File: src/rtl/jpeg_color_pkg.sv
// ---------------------------------------------------------------------------
// jpeg_color_pkg : range modes, Q8 colour coefficients and offsets
// Rev 1.0
// ---------------------------------------------------------------------------
`default_nettype none

package jpeg_color_pkg;

  typedef enum logic [1:0] {
    MODE_FULL   = 2'b00,
    MODE_STUDIO = 2'b01,
    MODE_BYPASS = 2'b10
  } mode_e;

  localparam int COEF_W  = 10;
  localparam int C_UNITY = 256;

  // Rows are output lanes (Y, Cb, Cr); columns are R, G, B.
  localparam int FULL_COEF [3][3] = '{'{77, 150, 29}, '{-43, -85, 128}, '{128, -107, -21}};
  localparam int STUDIO_COEF [3][3] = '{'{66, 129, 25}, '{-38, -74, 112}, '{112, -94, -18}};

  localparam int OFF_Y_STUDIO = 16;
  localparam int OFF_C        = 128;

  function automatic mode_e decode_mode(input logic [1:0] m);
    case (m)
      2'b01:   return MODE_STUDIO;
      2'b10:   return MODE_BYPASS;
      default: return MODE_FULL;
    endcase
  endfunction

  function automatic logic [COEF_W-1:0] coef_of(input mode_e m, input logic [1:0] lane,
                                                 input logic [1:0] comp);
    case (m)
      MODE_STUDIO: return COEF_W'(STUDIO_COEF[lane][comp]);
      MODE_BYPASS: return (lane == comp) ? COEF_W'(C_UNITY) : '0;
      default:     return COEF_W'(FULL_COEF[lane][comp]);
    endcase
  endfunction

  function automatic logic [2:0][COEF_W-1:0] lane_coefs(input mode_e m, input logic [1:0] lane);
    return {coef_of(m, lane, 2'd2), coef_of(m, lane, 2'd1), coef_of(m, lane, 2'd0)};
  endfunction

  // Offset in units of K = 2^(W-8).
  function automatic int lane_offset(input mode_e m, input logic [1:0] lane);
    if (m == MODE_BYPASS) return 0;
    if (lane != 2'd0)     return OFF_C;
    return (m == MODE_STUDIO) ? OFF_Y_STUDIO : 0;
  endfunction

endpackage

`default_nettype wire

File: src/rtl/ycbcr_dot3.sv
// ---------------------------------------------------------------------------
// ycbcr_dot3 : 3-term signed dot product, registered products then sum
// Rev 1.0
// ---------------------------------------------------------------------------
`default_nettype none

module ycbcr_dot3
  import jpeg_color_pkg::*;
#(
  parameter int W  = 8,
  parameter int SW = 19
) (
  input  logic                          clk,
  input  logic                          rst_n,
  input  logic                          en,
  input  logic [2:0][W-1:0]             pix,
  input  logic [2:0][COEF_W-1:0]        coef,
  output logic signed [SW-1:0]          sum
);

  logic signed [SW-1:0] prod_q [3];
  logic signed [SW-1:0] prod_d [3];
  logic signed [SW-1:0] sum_q;
  logic signed [SW-1:0] sum_d;

  // Pixel is zero-extended, coefficient sign-extended, so the product is exact in SW bits.
  function automatic logic signed [SW-1:0] mul(input logic [W-1:0] p, input logic [COEF_W-1:0] c);
    return $signed({{(SW-W){1'b0}}, p}) * $signed({{(SW-COEF_W){c[COEF_W-1]}}, c});
  endfunction

  always_comb begin
    prod_d[0] = prod_q[0];
    prod_d[1] = prod_q[1];
    prod_d[2] = prod_q[2];
    sum_d     = sum_q;
    if (en) begin
      prod_d[0] = mul(pix[0], coef[0]);
      prod_d[1] = mul(pix[1], coef[1]);
      prod_d[2] = mul(pix[2], coef[2]);
      sum_d     = prod_q[0] + prod_q[1] + prod_q[2];
    end
  end

  always_ff @(posedge clk or negedge rst_n) begin
    if (!rst_n) begin
      prod_q[0] <= '0;
      prod_q[1] <= '0;
      prod_q[2] <= '0;
      sum_q     <= '0;
    end else begin
      prod_q[0] <= prod_d[0];
      prod_q[1] <= prod_d[1];
      prod_q[2] <= prod_d[2];
      sum_q     <= sum_d;
    end
  end

  assign sum = sum_q;

endmodule

`default_nettype wire

File: src/rtl/rgb_to_ycbcr_stream.sv
// ---------------------------------------------------------------------------
// rgb_to_ycbcr_stream : 3-stage streaming RGB->YCbCr with per-frame range mode
// Rev 1.0
// ---------------------------------------------------------------------------
`default_nettype none

module rgb_to_ycbcr_stream #(
  parameter int W    = 8,
  parameter int FRAC = 8
) (
  input  logic         clk,
  input  logic         rst_n,
  input  logic [1:0]   cfg_mode,
  input  logic         in_valid,
  output logic         in_ready,
  input  logic [W-1:0] in_r,
  input  logic [W-1:0] in_g,
  input  logic [W-1:0] in_b,
  input  logic         in_sof,
  input  logic         in_eol,
  output logic         out_valid,
  input  logic         out_ready,
  output logic [W-1:0] out_y,
  output logic [W-1:0] out_cb,
  output logic [W-1:0] out_cr,
  output logic         out_sof,
  output logic         out_eol
);
  import jpeg_color_pkg::*;

  localparam int SW = W + FRAC + 3;
  localparam logic signed [SW-1:0] MAX_V = {{(SW-W){1'b0}}, {W{1'b1}}};

  logic              adv;
  logic              v1_q, v1_d, v2_q, v2_d, v3_q, v3_d;
  logic [2:0]        sof_q, sof_d, eol_q, eol_d;
  mode_e             mode_q, mode_d, mode_s1_q, mode_s1_d, mode_s2_q, mode_s2_d;
  mode_e             pix_mode;
  logic [2:0][W-1:0] pix;
  logic [2:0][W-1:0] res;
  logic [2:0][W-1:0] out_q, out_d;

  assign pix = {in_b, in_g, in_r};

  // A sof pixel uses the freshly sampled mode; everything else inherits the frame's mode.
  always_comb begin
    adv       = !v3_q || out_ready;
    pix_mode  = in_sof ? decode_mode(cfg_mode) : mode_q;
    mode_d    = (in_valid && adv && in_sof) ? decode_mode(cfg_mode) : mode_q;
    v1_d      = v1_q;
    v2_d      = v2_q;
    v3_d      = v3_q;
    sof_d     = sof_q;
    eol_d     = eol_q;
    mode_s1_d = mode_s1_q;
    mode_s2_d = mode_s2_q;
    out_d     = out_q;
    if (adv) begin
      v1_d      = in_valid;
      v2_d      = v1_q;
      v3_d      = v2_q;
      sof_d     = {sof_q[1:0], in_sof && in_valid};
      eol_d     = {eol_q[1:0], in_eol && in_valid};
      mode_s1_d = pix_mode;
      mode_s2_d = mode_s1_q;
      out_d     = res;
    end
  end

  for (genvar gi = 0; gi < 3; gi++) begin : g_lane
    logic [2:0][COEF_W-1:0] coef;
    logic signed [SW-1:0]   sum;
    logic signed [SW-1:0]   val;
    logic [W-1:0]           lane_res;

    assign coef = lane_coefs(pix_mode, 2'(gi));

    ycbcr_dot3 #(.W(W), .SW(SW)) u_dot (
      .clk   (clk),
      .rst_n (rst_n),
      .en    (adv),
      .pix   (pix),
      .coef  (coef),
      .sum   (sum)
    );

    always_comb begin
      val = (sum >>> FRAC) + (SW'(lane_offset(mode_s2_q, 2'(gi))) <<< (W - 8));
      if (val < 0)          lane_res = '0;
      else if (val > MAX_V) lane_res = '1;
      else                  lane_res = val[W-1:0];
    end

    assign res[gi] = lane_res;
  end

  always_ff @(posedge clk or negedge rst_n) begin
    if (!rst_n) begin
      v1_q      <= 1'b0;
      v2_q      <= 1'b0;
      v3_q      <= 1'b0;
      sof_q     <= '0;
      eol_q     <= '0;
      mode_q    <= MODE_FULL;
      mode_s1_q <= MODE_FULL;
      mode_s2_q <= MODE_FULL;
      out_q     <= '0;
    end else begin
      v1_q      <= v1_d;
      v2_q      <= v2_d;
      v3_q      <= v3_d;
      sof_q     <= sof_d;
      eol_q     <= eol_d;
      mode_q    <= mode_d;
      mode_s1_q <= mode_s1_d;
      mode_s2_q <= mode_s2_d;
      out_q     <= out_d;
    end
  end

  assign in_ready  = adv;
  assign out_valid = v3_q;
  assign out_sof   = sof_q[2];
  assign out_eol   = eol_q[2];
  assign out_y     = out_q[0];
  assign out_cb    = out_q[1];
  assign out_cr    = out_q[2];

endmodule

`default_nettype wire

File: config.mk
export PLATFORM = asap7
export DESIGN_NAME = rgb_to_ycbcr_stream
export DESIGN_NICKNAME = d
export VERILOG_FILES = /design/src/rtl/jpeg_color_pkg.sv /design/src/rtl/ycbcr_dot3.sv /design/src/rtl/rgb_to_ycbcr_stream.sv
export SDC_FILE = /design/constraint.sdc
export NUM_CORES = 1
export LEC_CHECK = 0
export ABC_AREA = 1
export BUFFER_PORTS_ARGS = -buffer_cell BUFx2_ASAP7_75t_R
export CAP_MARGIN = 15
export CORE_MARGIN = 0.75
export CORE_UTILIZATION = 55
export CORNER = WC
export CTS_BUF_LIST = BUFx8_ASAP7_75t_R
export CTS_CLUSTER_SIZE = 28
export DETAILED_ROUTE_END_ITERATION = 10
export GPL_TIMING_DRIVEN = 1
export MAX_ROUTING_LAYER = M5
export PLACE_DENSITY = 0.84
export REMOVE_ABC_BUFFERS = 1
export SETUP_SLACK_MARGIN = 20.0
export SYNTH_ARGS = -nofsm -noshare
export SYNTH_HDL_FRONTEND = slang
export SYNTH_SLANG_ARGS = --single-unit
File: constraint.sdc
# times in ps, capacitances in fF
create_clock -name clk -period 1910 [get_ports clk]
set_input_delay 286.5 -clock clk [delete_from_list [all_inputs] [get_ports clk]]
set_output_delay 286.5 -clock clk [all_outputs]
set_load 1 [all_outputs]
# ---- Word-level counts from Yosys, hierarchy flattened
# Index checks and enable logic that the tools add are counted.
dict set report op_classes {
  n_eq_ne 6
  order_cmp 6
  add_sub_neg 9
  multipliers 9
  n_reduce_logical 6
  mux 20
}
# op count
set ops {}
lappend ops {{$add A19 B19 Y19} 6}
lappend ops {{$pmux W10 S2} 4}
lappend ops {{$mul A9 B10 Y19} 4}
lappend ops {{$mux W8} 7}
lappend ops {{$mul A8 B8 Y16} 3}
lappend ops {{$gt A12 B9 Y1 const B} 3}
lappend ops {{$lt A12 B1 Y1 const B} 3}
lappend ops {{$pmux W8 S2} 2}
lappend ops {{$add A11 B9 Y12} 2}
lappend ops {{$pmux W9 S2} 1}
lappend ops {{$mul A8 B9 Y17} 1}
lappend ops {{$mul A8 B5 Y13} 1}
lappend ops {{$add A11 B6 Y12} 1}
lappend ops {{$mux W5} 2}
lappend ops {{$pmux W5 S2} 1}
lappend ops {{$eq A2 B1 Y1 const B} 3}
lappend ops {{$eq A2 B2 Y1 const B} 3}
lappend ops {{$logic_and A1 B1 Y1} 4}
lappend ops {{$pmux W2 S2} 1}
lappend ops {{$mux W2} 1}
lappend ops {{$logic_not A1 Y1} 1}
lappend ops {{$logic_or A1 B1 Y1} 1}
lappend ops {{$mux W1} 1}
dict set report totals {
  output_inout_bits 28
  inputBits 32
  wordCells 79
  regBits 267
}

# ---- Depth between registers and ports, before layout
# Gate-level depths: netlist (run 1).
dict set report logic_depth {
  word_depth 7
  ltp_mapped 26
  depth_no_buf 24
}

# ---- Hierarchy
# A second synthesis (run 1) with hierarchy kept.
dict set report unflattened {
  cells_unflattened 5510
  hier_area_um2 629.492
}
# mod area_each_um2 instances seq_area_each_um2 cells_per_inst
set by_module_without_submodules {}
lappend by_module_without_submodules {{ycbcr_dot3 at g_lane[1].u_dot ...} 199.002 2 28.810 1754}
lappend by_module_without_submodules {{ycbcr_dot3 at g_lane[0].u_dot} 199.396 1 28.810 1763}
lappend by_module_without_submodules {rgb_to_ycbcr_stream 32.091 1 14.784 239}

# ---- Worst setup path after synthesis (run 1)
# OpenSTA, ideal clock, no wires.
dict set report synth_timing {
  kind {input -> register}
  from {input cfg_mode[1]}
  to {register g_lane[1].u_dot.prod_q[33] (netlist name)}
  required_ps 1875.2
  path_stages 19
  slack_ps 349.1
  t_arrival_ps 1526.1
  path_buffers 3
  cell_sequence {INVx2 > NAND2x1 > OAI21x1 > NOR2x1 > BUFx2 > BUFx2 > BUFx2 > AO21x1 > AO21x1 > INVx1 > FAx1 > FAx1 > FAx1 > XOR2x2 > AND2x2 > AO221x1 > AO21x1 > XOR2x2 > AO21x1}
}
dict set report synth_between {
  elab_chain_cells 6
  elab_cells_between_ends 8
  classes_between {1 x mul; 4 x eq/ne; 3 x mux}
}
# element line
set synth_lines {}
lappend synth_lines {{from (decl)} rgb_to_ycbcr_stream.sv:13} ;# input logic [1:0] cfg_mode,
lappend synth_lines {{$eq A2 B2 Y1 or $eq A2 B1 Y1 (tied branches)} jpeg_color_pkg.sv:26} ;# case (m)
lappend synth_lines {{$pmux W2 S2 *} jpeg_color_pkg.sv:26}
lappend synth_lines {{$mux W2 *} rgb_to_ycbcr_stream.sv:48} ;# pix_mode = in_sof ? decode_mode(cfg_mode) : mode_q;
lappend synth_lines {{$eq A2 B2 Y1 or $eq A2 B1 Y1 (tied branches)} jpeg_color_pkg.sv:35} ;# case (m)
lappend synth_lines {{$pmux W10 S2 *} jpeg_color_pkg.sv:35}
lappend synth_lines {{$mul A9 B10 Y19 *} ycbcr_dot3.sv:28} ;# return $signed({{(SW-W){1'b0}}, p}) * $signed({{(SW-COEF_W){c[COEF_W-1]}}, c});
lappend synth_lines {{to (decl)} ycbcr_dot3.sv:21} ;# logic signed [SW-1:0] prod_q [3];
# Mark *: on every way between the ends. The rest lies on a longest branch, timed or not.
# A chain may end at the register's enable or synchronous reset.

# ---- Worst setup path in the final report (run 1)
dict set report layout_timing {
  from {input in_sof}
  to {register g_lane[0].u_dot.prod_q[50] (netlist name)}
}
dict set report layout_between {
  elab_chain_cells 4
  elab_cells_between_ends 5
  classes_between {1 x mul; 2 x eq/ne; 2 x mux}
}
# element line
set layout_lines {}
lappend layout_lines {{from (decl)} rgb_to_ycbcr_stream.sv:19} ;# input logic in_sof,
lappend layout_lines {{$mux W2 *} rgb_to_ycbcr_stream.sv:48}
lappend layout_lines {{$eq A2 B2 Y1 or $eq A2 B1 Y1 (tied branches)} jpeg_color_pkg.sv:35}
lappend layout_lines {{$pmux W9 S2 *} jpeg_color_pkg.sv:35}
lappend layout_lines {{$mul A8 B9 Y17 *} ycbcr_dot3.sv:28}
lappend layout_lines {{to (decl)} ycbcr_dot3.sv:21}
# Marks and branches as above.

==> results of run 1 <==
==> path summary, 6_finish.rpt <==
check                      depth (start not counted)  slack, ps                                endpoint
min                                                1         84  g_lane[2].u_dot.prod_q[10]$_DFFE_PN0P_
max in group asynchronous                          3       1372                   out_valid$_DFFE_PN0P_
min reg2reg                                        1         84  g_lane[2].u_dot.prod_q[10]$_DFFE_PN0P_
min in group asynchronous                          1        186  g_lane[0].u_dot.prod_q[25]$_DFFE_PN0P_
max                                               26        469  g_lane[0].u_dot.prod_q[50]$_DFFE_PN0P_
max reg2reg                                       25        579  g_lane[0].u_dot.prod_q[50]$_DFFE_PN0P_
==> metal layers <==
| layer | track usage [%] | wire length [µm] |
|---|---|---|
| M2 | 27.7 | 2030 |
| M3 | 27.3 | 3490 |
| M4 | 3.31 | 845 |
| M5 | 2.21 | 137 |
| M6 | - | 0 |
| M7 | - | 0 |
==> power groups by stage <==
stage	Combinational, mW	Sequential [mW]	Clock (mW)
after floorplan	0.823	0.188	0
after global placement	0.881	0.191	0
after detailed placement	0.897	0.192	0
after CTS	0.899	0.189	0.0723
after global routing	0.945	0.192	0.0754
final	0.900	0.189	0.0717
==> per-stage QoR <==
step | hold WS [ps] | area, µm² | cells | TNS [ps]
after floorplan | 79.1 | 320 | 2696 | -84117
after global placement | 82.5 | 331 | 2951 | 0
after detailed placement | 83.0 | 331 | 2951 | 0
after CTS | 84.0 | 338 | 2983 | 0
after global routing | 84.7 | 338 | 2983 | 0
final | 83.8 | 338 | 2983 | 0
==> cell families (layout without fill, tap and decap cells) <==
group	after synthesis	count (layout)	share of synthesized area (%)
buf+inv	612	610	9.50
other cells	1	198	0.0137
simple gates	742	742	21.2
compound gates	544	544	17.8
xor+xnor	306	306	15.4
flops	198	198	23.5
fa+ha+maj	207	207	12.6
==> placed cells by master (no fill, tap or decap), types with 16 or more instances in the layout <==
cell type and count:
INVx1 490, NOR2x1 253, XOR2x2 243, AO21x1 243, DFFASRHQNx1 198, TIEHIx1 198
FAx1 182, NAND2x1 180, AND2x2 153, OAI21x1 82, AOI21x1 74, BUFx2 68
AND3x1 66, XNOR2x2 60, OA21x2 44, AO32x1 40, OR3x1 26, MAJx2 25
OR2x2 18, BUFx8 18, AOI22x1 16
==> flip-flops by register name, summed over array words and instances (netlist names) <==
signal	flops
out_valid	1
eol_q	3
sof_q	3
g_lane.u_dot.sum	32
mode_s1_q	2
mode_s2_q	2
g_lane.u_dot.prod_q	127
out_cr	8
out_y	8
mode_q	2
v1_q	1
v2_q	1
out_cb	8
==> worst max-delay path, delay by kind of cell <==
family / cells / cell delay [ps]
and+or+nand+nor: 8 / 452
buffers and inverters: 8 / 281
AOI/OAI and AO/OA: 8 / 257
adders and majority gates: 2 / 214
==> layout make-up <==
class / instances / area, µm² / share of cell area (%)
Clock buffer: 17 / 2.97 / 0.879
Clock inverter: 15 / 3.89 / 1.15
Inverter: 501 / 22.2 / 6.56
Multi-Input combinational cell: 1799 / 214 / 63.3
Sequential cell: 198 / 75.1 / 22.2
Tap cell: 178 / 5.19 / 1.53
Tie cell: 198 / 8.66 / 2.56
Timing Repair Buffer: 77 / 6.04 / 1.78
==> summary.txt, run 1 <==
Status
  • Status: finished clean

Cells and area
  • # diodes: 0
  • Fin nets: 3006
  • P&R area growth vs syn: 5.79%
  • Fraction of layout cells with a size suffix above 1: 25.1%
  • Final Util: 58.4%
  • # fillers: 2754

Die
  • I/O pin cnt: 60
  • Core area: 579 µm²
  • Initial Util: 55.3%
  • Die area: 656 µm²
  • Rows: 89
  • Die W: 25.6 µm
  • Die H: 25.6 µm

Logic synthesis
  • #FFs+latches synth: 198
  • Mapped Avg Cell Area: 0.123 µm²
  • Synth area leaders: DFFASRHQNx1 (23%), XOR2x2 (12%), FAx1 (12%)
  • Most common cell in the netlist: INVx1
  • Yosys cell types: 43
  • Ys flop type: DFFASRHQNx1
  • Cell taking the most area after synthesis: DFFASRHQNx1
  • Async S/R FF share, synth: 100%
  • Synth top area share: 23.5%
  • Register area share after synthesis: 23.5%
  • Commonest cells post-synth: INVx1 (491), NOR2x1 (253), AO21x1 (243), XOR2x2 (243), DFFASRHQNx1 (198)
  • Syn Inst Count: 2610
  • Mapped Area: 320 µm²
  • Synth Warn #: 1

CTS
  • Worst skew pair latency: 102 ps
  • CTS tree: built
  • Clk root buf: BUFx8
  • CTS H-tree lvls: 4
  • Post_cts resized: 0
  • CTS max path bufs: 2
  • Hold Buf Count CTS: 0
  • Clock slew at reported path FFs: 33 ps
  • CTS buffer count: 17
  • CTS sink cnt: 198
  • Post-CTS Repair Setup Buffers: 0

Route
  • Detailed Route WL: 6.51 mm
  • DR vias/cell: 7.30
  • Detailed Routing Iterations Pass 1: 4
  • Residual DRC count: 0
  • Wire per inst: 2.18 µm
  • Vias: 21771
  • DR iter-0 viols: 563
  • Final ANT Viol Nets: 0

Power and ir drop
  • Logic gate share of total power: 77.5%
  • Leak: 2990 nW
  • Sw Ratio: 45.0%
  • Clock Power Share: 6.2%
  • Pwr Total: 1.16 mW
  • VDD IR max: 1360 µV
  • Psw: 522 µW
  • Flop pwr share: 16.3%
  • Internal: 635 µW
  • Pwr dens: 3430 mW/mm²

Worst setup path
  • Critical path's slowest cell: NAND2x2
  • Endpoint class of the critical path: register
  • Crit start category: input port
  • Critical path origin: in_sof
  • Crit path required time: 1975 ps
  • Critical Path Most Common Cell: INVx1
  • Largest fanout on the critical path: 23
  • Critical path's largest stage delay: 143 ps
  • Crit Path Class: in -> reg
  • Crit path DAT: 1506 ps
  • Reg2Reg Launch Point: mode_q[1]$_DFFE_PN0P_

Min path
  • HP Class: reg -> reg
  • HP Start: g_lane[2].u_dot.prod_q[10]$_DFFE_PN0P_

Global routing
  • Total gr overflow: 0
  • GRT Overall Usage: 16.3%
  • Largest net degree at the start of global routing: 76
  • First-pass GRT wire length: 10.4 mm
  • Vias in the first global route: 20277

Place
  • # port buffers: 59
  • DP HPWL: 5.39 mm
  • Pre-CTS WS: 382 ps
  • Routability cong.: 0.713

STA
  • RSZ-0062 raised after global routing: no
  • Period utilisation layout: 75.4%
  • Max Slew Vio Count: 0
  • Slew HR: 15.7%
  • Fin. Hold Viols: 0
  • Worst-Margin Slew: 270 ps
  • Final-report setup violation count: 0
  • F_max: 0.694 GHz
  • Setup ws final: 469 ps
  • Minimum clock period: 1441 ps
  • Setup Skew: 9.48 ps

Flow run
  • Max Cap Viol: 0
Note: power is estimated with default switching activity, not from simulation.
==> inputs of run 2 (changes only) <==
--- a/config.mk
+++ b/config.mk
@@ -5,7 +5,7 @@
 export SDC_FILE = /design/constraint.sdc
 export NUM_CORES = 1
 export LEC_CHECK = 0
-export ABC_AREA = 1
+export ABC_AREA = 0
 export BUFFER_PORTS_ARGS = -buffer_cell BUFx2_ASAP7_75t_R
 export CAP_MARGIN = 15
 export CORE_MARGIN = 0.75
==> constraint.sdc (replaced) <==
# times in ps, capacitances in fF
create_clock -name clk -period 1460 [get_ports clk]
set_input_delay 219 -clock clk [delete_from_list [all_inputs] [get_ports clk]]
set_output_delay 219 -clock clk [all_outputs]
set_load 1 [all_outputs]
==> summary.txt, run 2 <==
Status
  • Status: finished clean

CTS
  • Worst skew pair latency: 100 ps (-3 ps)
  • Post_cts resized: 0 (unchanged)
  • Post-CTS Repair Setup Buffers: 0 (unchanged)
  • Clock slew at reported path FFs: 31 ps (-2 ps)
  • CTS max path bufs: 2 (unchanged)
  • Hold Buf Count CTS: 0 (unchanged)
  • CTS tree: built
  • CTS sink cnt: 198 (unchanged)
  • Clk root buf: BUFx8
  • CTS H-tree lvls: 4 (unchanged)
  • CTS buffer count: 17 (unchanged)

Place
  • Routability cong.: 0.747 (+4.8%)
  • Placed Cells: 2895 (-1.9%)
  • # port buffers: 59 (unchanged)
  • Pre-CTS WS: 56.5 ps (-325 ps)
  • DP HPWL: 5.52 mm (+2.5%)
  • Placed instance area: 340 µm² (+2.5%)

Worst setup path
  • Worst Path Buf+Inv: 3 (-5)
  • Critical path's largest stage delay: 152 ps (+9 ps)
  • Largest fanout on the critical path: 31 (+35%)
  • Reg2Reg Launch Point: mode_q[1]$_DFFE_PN0P_
  • Critical path's slowest cell: AO32x2
  • R2r endpoint: g_lane[1].u_dot.prod_q[33]$_DFFE_PN0P_
  • Levels on crit path: 20 (-23%)
  • CP delay by family, top: adder cells
  • Crit path DAT: 1393 ps (-112 ps)
  • Crit path required time: 1526 ps (-449 ps)
  • Worst setup path endpoint: g_lane[1].u_dot.prod_q[50]$_DFFE_PN0P_
  • Critical Path Most Common Cell: FAx1
  • Cells along the critical path: BUFx2 > NOR2x1 > AO32x2 > BUFx6f > OR3x1 > AOI21x1 > FAx1 > INVx1 > FAx1 > NOR2x1 > FAx1 > OR3x1 > AO211x2 > AND3x1 > AOI21x1 > FAx1 > MAJx2 > MAJx2 > XNOR2x2 > AO21x1
  • Crit Path Class: in -> reg
  • Crit start category: input port
  • Endpoint class of the critical path: register
  • R2R Setup Slk: 169 ps (-409 ps)
  • Critical path origin: in_sof
  • Worst Reg-to-Reg Cells: 18 (-28%)

Cells and area
  • Design area: 346 µm² (+2.1%)
  • P&R area growth vs syn: 4.35%
  • Biggest register: g_lane.u_dot.prod_q
  • Commonest non-fill, non-tap cells in the layout: INVx1 (344), XNOR2x2 (211), DFFASRHQNx1 (198), TIEHIx1 (198), AO21x1 (190)
  • Fin nets: 2948 (-1.9%)
  • Largest register FFs: 127 (unchanged)
  • Fraction of layout cells with a size suffix above 1: 33.7% (+8.6 points)
  • Final Util: 58.0% (-0.45 points)
  • Most common cell after layout, fill and taps aside: INVx1
  • # fillers: 2837 (+3.0%)
  • # diodes: 0 (unchanged)
  • Fin cells: 2927 (-1.9%)

STA
  • Worst-Margin Slew: 255 ps (-14.2 ps)
  • Slew HR: 20.2% (+4.4 points)
  • Setup TNS: 0 ps (unchanged)
  • Max Slew Vio Count: 0 (unchanged)
  • Minimum clock period: 1327 ps
  • Setup Skew: 7.13 ps (-2.35 ps)
  • Setup ws final: 133 ps (-336 ps)
  • Period utilisation layout: 90.9%
  • F_max: 0.753 GHz
  • Final-report setup violation count: 0 (unchanged)
  • RSZ-0062 raised after global routing: no
  • Hold Slack: 82.0 ps (-1.79 ps)
  • Fin. Hold Viols: 0 (unchanged)

Global routing
  • M2 Usage GRT: 28.1% (+0.38 points)
  • Largest net degree at the start of global routing: 72 (-5.3%)
  • GR peak layer: M2
  • Grt M4 use: 3.38% (+0.064 points)
  • Total gr overflow: 0 (unchanged)
  • Grt M3 use: 27.2% (-0.19 points)
  • Vias in the first global route: 21851 (+7.8%)
  • GRT Overall Usage: 16.6% (+0.30 points)
  • First-pass GRT wire length: 11.2 mm (+7.3%)

Logic synthesis
  • Cell taking the most area after synthesis: DFFASRHQNx1
  • Syn Inst Count: 2591 (-0.73%)
  • Commonest cells post-synth: INVx1 (344), XNOR2x2 (211), DFFASRHQNx1 (198)
  • Yosys cell types: 50 (+16%)
  • Async S/R FF share, synth: 100% (unchanged)
  • #FFs+latches synth: 198 (unchanged)
  • Mapped Area: 331 µm² (+3.6%)
  • Most common cell in the netlist: INVx1
  • Mapped Avg Cell Area: 0.128 µm² (+4.3%)
  • Synth Warn #: 1 (unchanged)
  • Synth top area share: 22.7% (-0.81 points)
  • Register area share after synthesis: 22.7% (-0.81 points)
  • Ys flop type: DFFASRHQNx1
  • Synth area leaders: DFFASRHQNx1 (23%), FAx1 (11%), XNOR2x2 (10%)

Die
  • Rows: 90 (+1.1%)
  • Initial Util: 55.6% (+0.33 points)
  • Core area: 596 µm² (+2.9%)
  • Die H: 26.0 µm (+1.7%)
  • Die W: 26.0 µm (+1.7%)
  • I/O pin cnt: 60 (unchanged)
  • Die area: 678 µm² (+3.3%)

Power and ir drop
  • Pwr Total: 1.46 mW (+26%)
  • VDD IR max: 1670 µV (+23%)
  • Leak: 3130 nW (+4.5%)
  • Pwr dens: 4220 mW/mm² (+23%)

Route
  • Vias: 23686 (+8.8%)
  • Detailed Route WL: 7.11 mm (+9.3%)
  • Wire per inst: 2.43 µm (+11%)
  • Residual DRC count: 0 (unchanged)
  • DR iter-0 viols: 858 (+52%)
  • Final ANT Viol Nets: 0 (unchanged)
  • Detailed Routing Iterations Pass 1: 4 (unchanged)
  • DR vias/cell: 8.09 (+11%)

Min path
  • HP Class: reg -> reg

Flow run
  • Max Cap Viol: 0 (unchanged)
==> run 2: final cells by class <==
class | count | area (µm²) | area share (%)
clock buffer | 17 | 2.97 | 0.861
clock inverter | 15 | 2.89 | 0.836
inverter | 345 | 15.1 | 4.38
multi-input combinational | 1872 | 227 | 65.8
sequential | 198 | 75.1 | 21.7
tap | 180 | 5.25 | 1.52
tie | 198 | 8.66 | 2.51
timing repair buffer | 102 | 8.31 | 2.41
==> run 2: per-layer routing <==
layer / routed length [µm] / share of wire (%)
M6: 0 / 0
M2: 2190 / 31
M5: 237 / 3.3
M7: 0 / 0
M4: 968 / 14
M3: 3720 / 52
==> run 2: worst min path at each step <==
stage                                          end  slack, ps  cells after the start                                 from
3_5_place_dp   g_lane[0].u_dot.sum[17]$_DFFE_PN0P_         83                      1  g_lane[0].u_dot.sum[17]$_DFFE_PN0P_
3_3_place_gp                 out_valid$_DFFE_PN0P_         81                      1                     v2_q$_DFFE_PN0P_
6_report                     out_valid$_DFFE_PN0P_         82                      1                     v2_q$_DFFE_PN0P_
4_1_cts        g_lane[0].u_dot.sum[17]$_DFFE_PN0P_         83                      1  g_lane[0].u_dot.sum[17]$_DFFE_PN0P_
5_1_grt        g_lane[0].u_dot.sum[17]$_DFFE_PN0P_         85                      1  g_lane[0].u_dot.sum[17]$_DFFE_PN0P_
2_1_floorplan                out_valid$_DFFE_PN0P_         77                      1                     v2_q$_DFFE_PN0P_
==> run 2: cell families (layout without fill, tap and decap cells) <==
| family | after synthesis | in the layout | share of synthesized area, % |
|---|---|---|---|
| other cells | 1 | 198 | 0.0132 |
| compound gates | 604 | 604 | 20.6 |
| fa+ha+maj | 253 | 253 | 14.0 |
| flops | 198 | 198 | 22.7 |
| xor+xnor | 294 | 294 | 14.3 |
| simple gates | 721 | 721 | 19.7 |
| buf+inv | 520 | 479 | 8.70 |
==> run 2: where the power goes <==
part           total [mW]  switching, mW  internal, mW
Sequential          0.249         0.0359         0.213
Clock              0.0882         0.0513        0.0368
Combinational        1.12          0.516         0.603
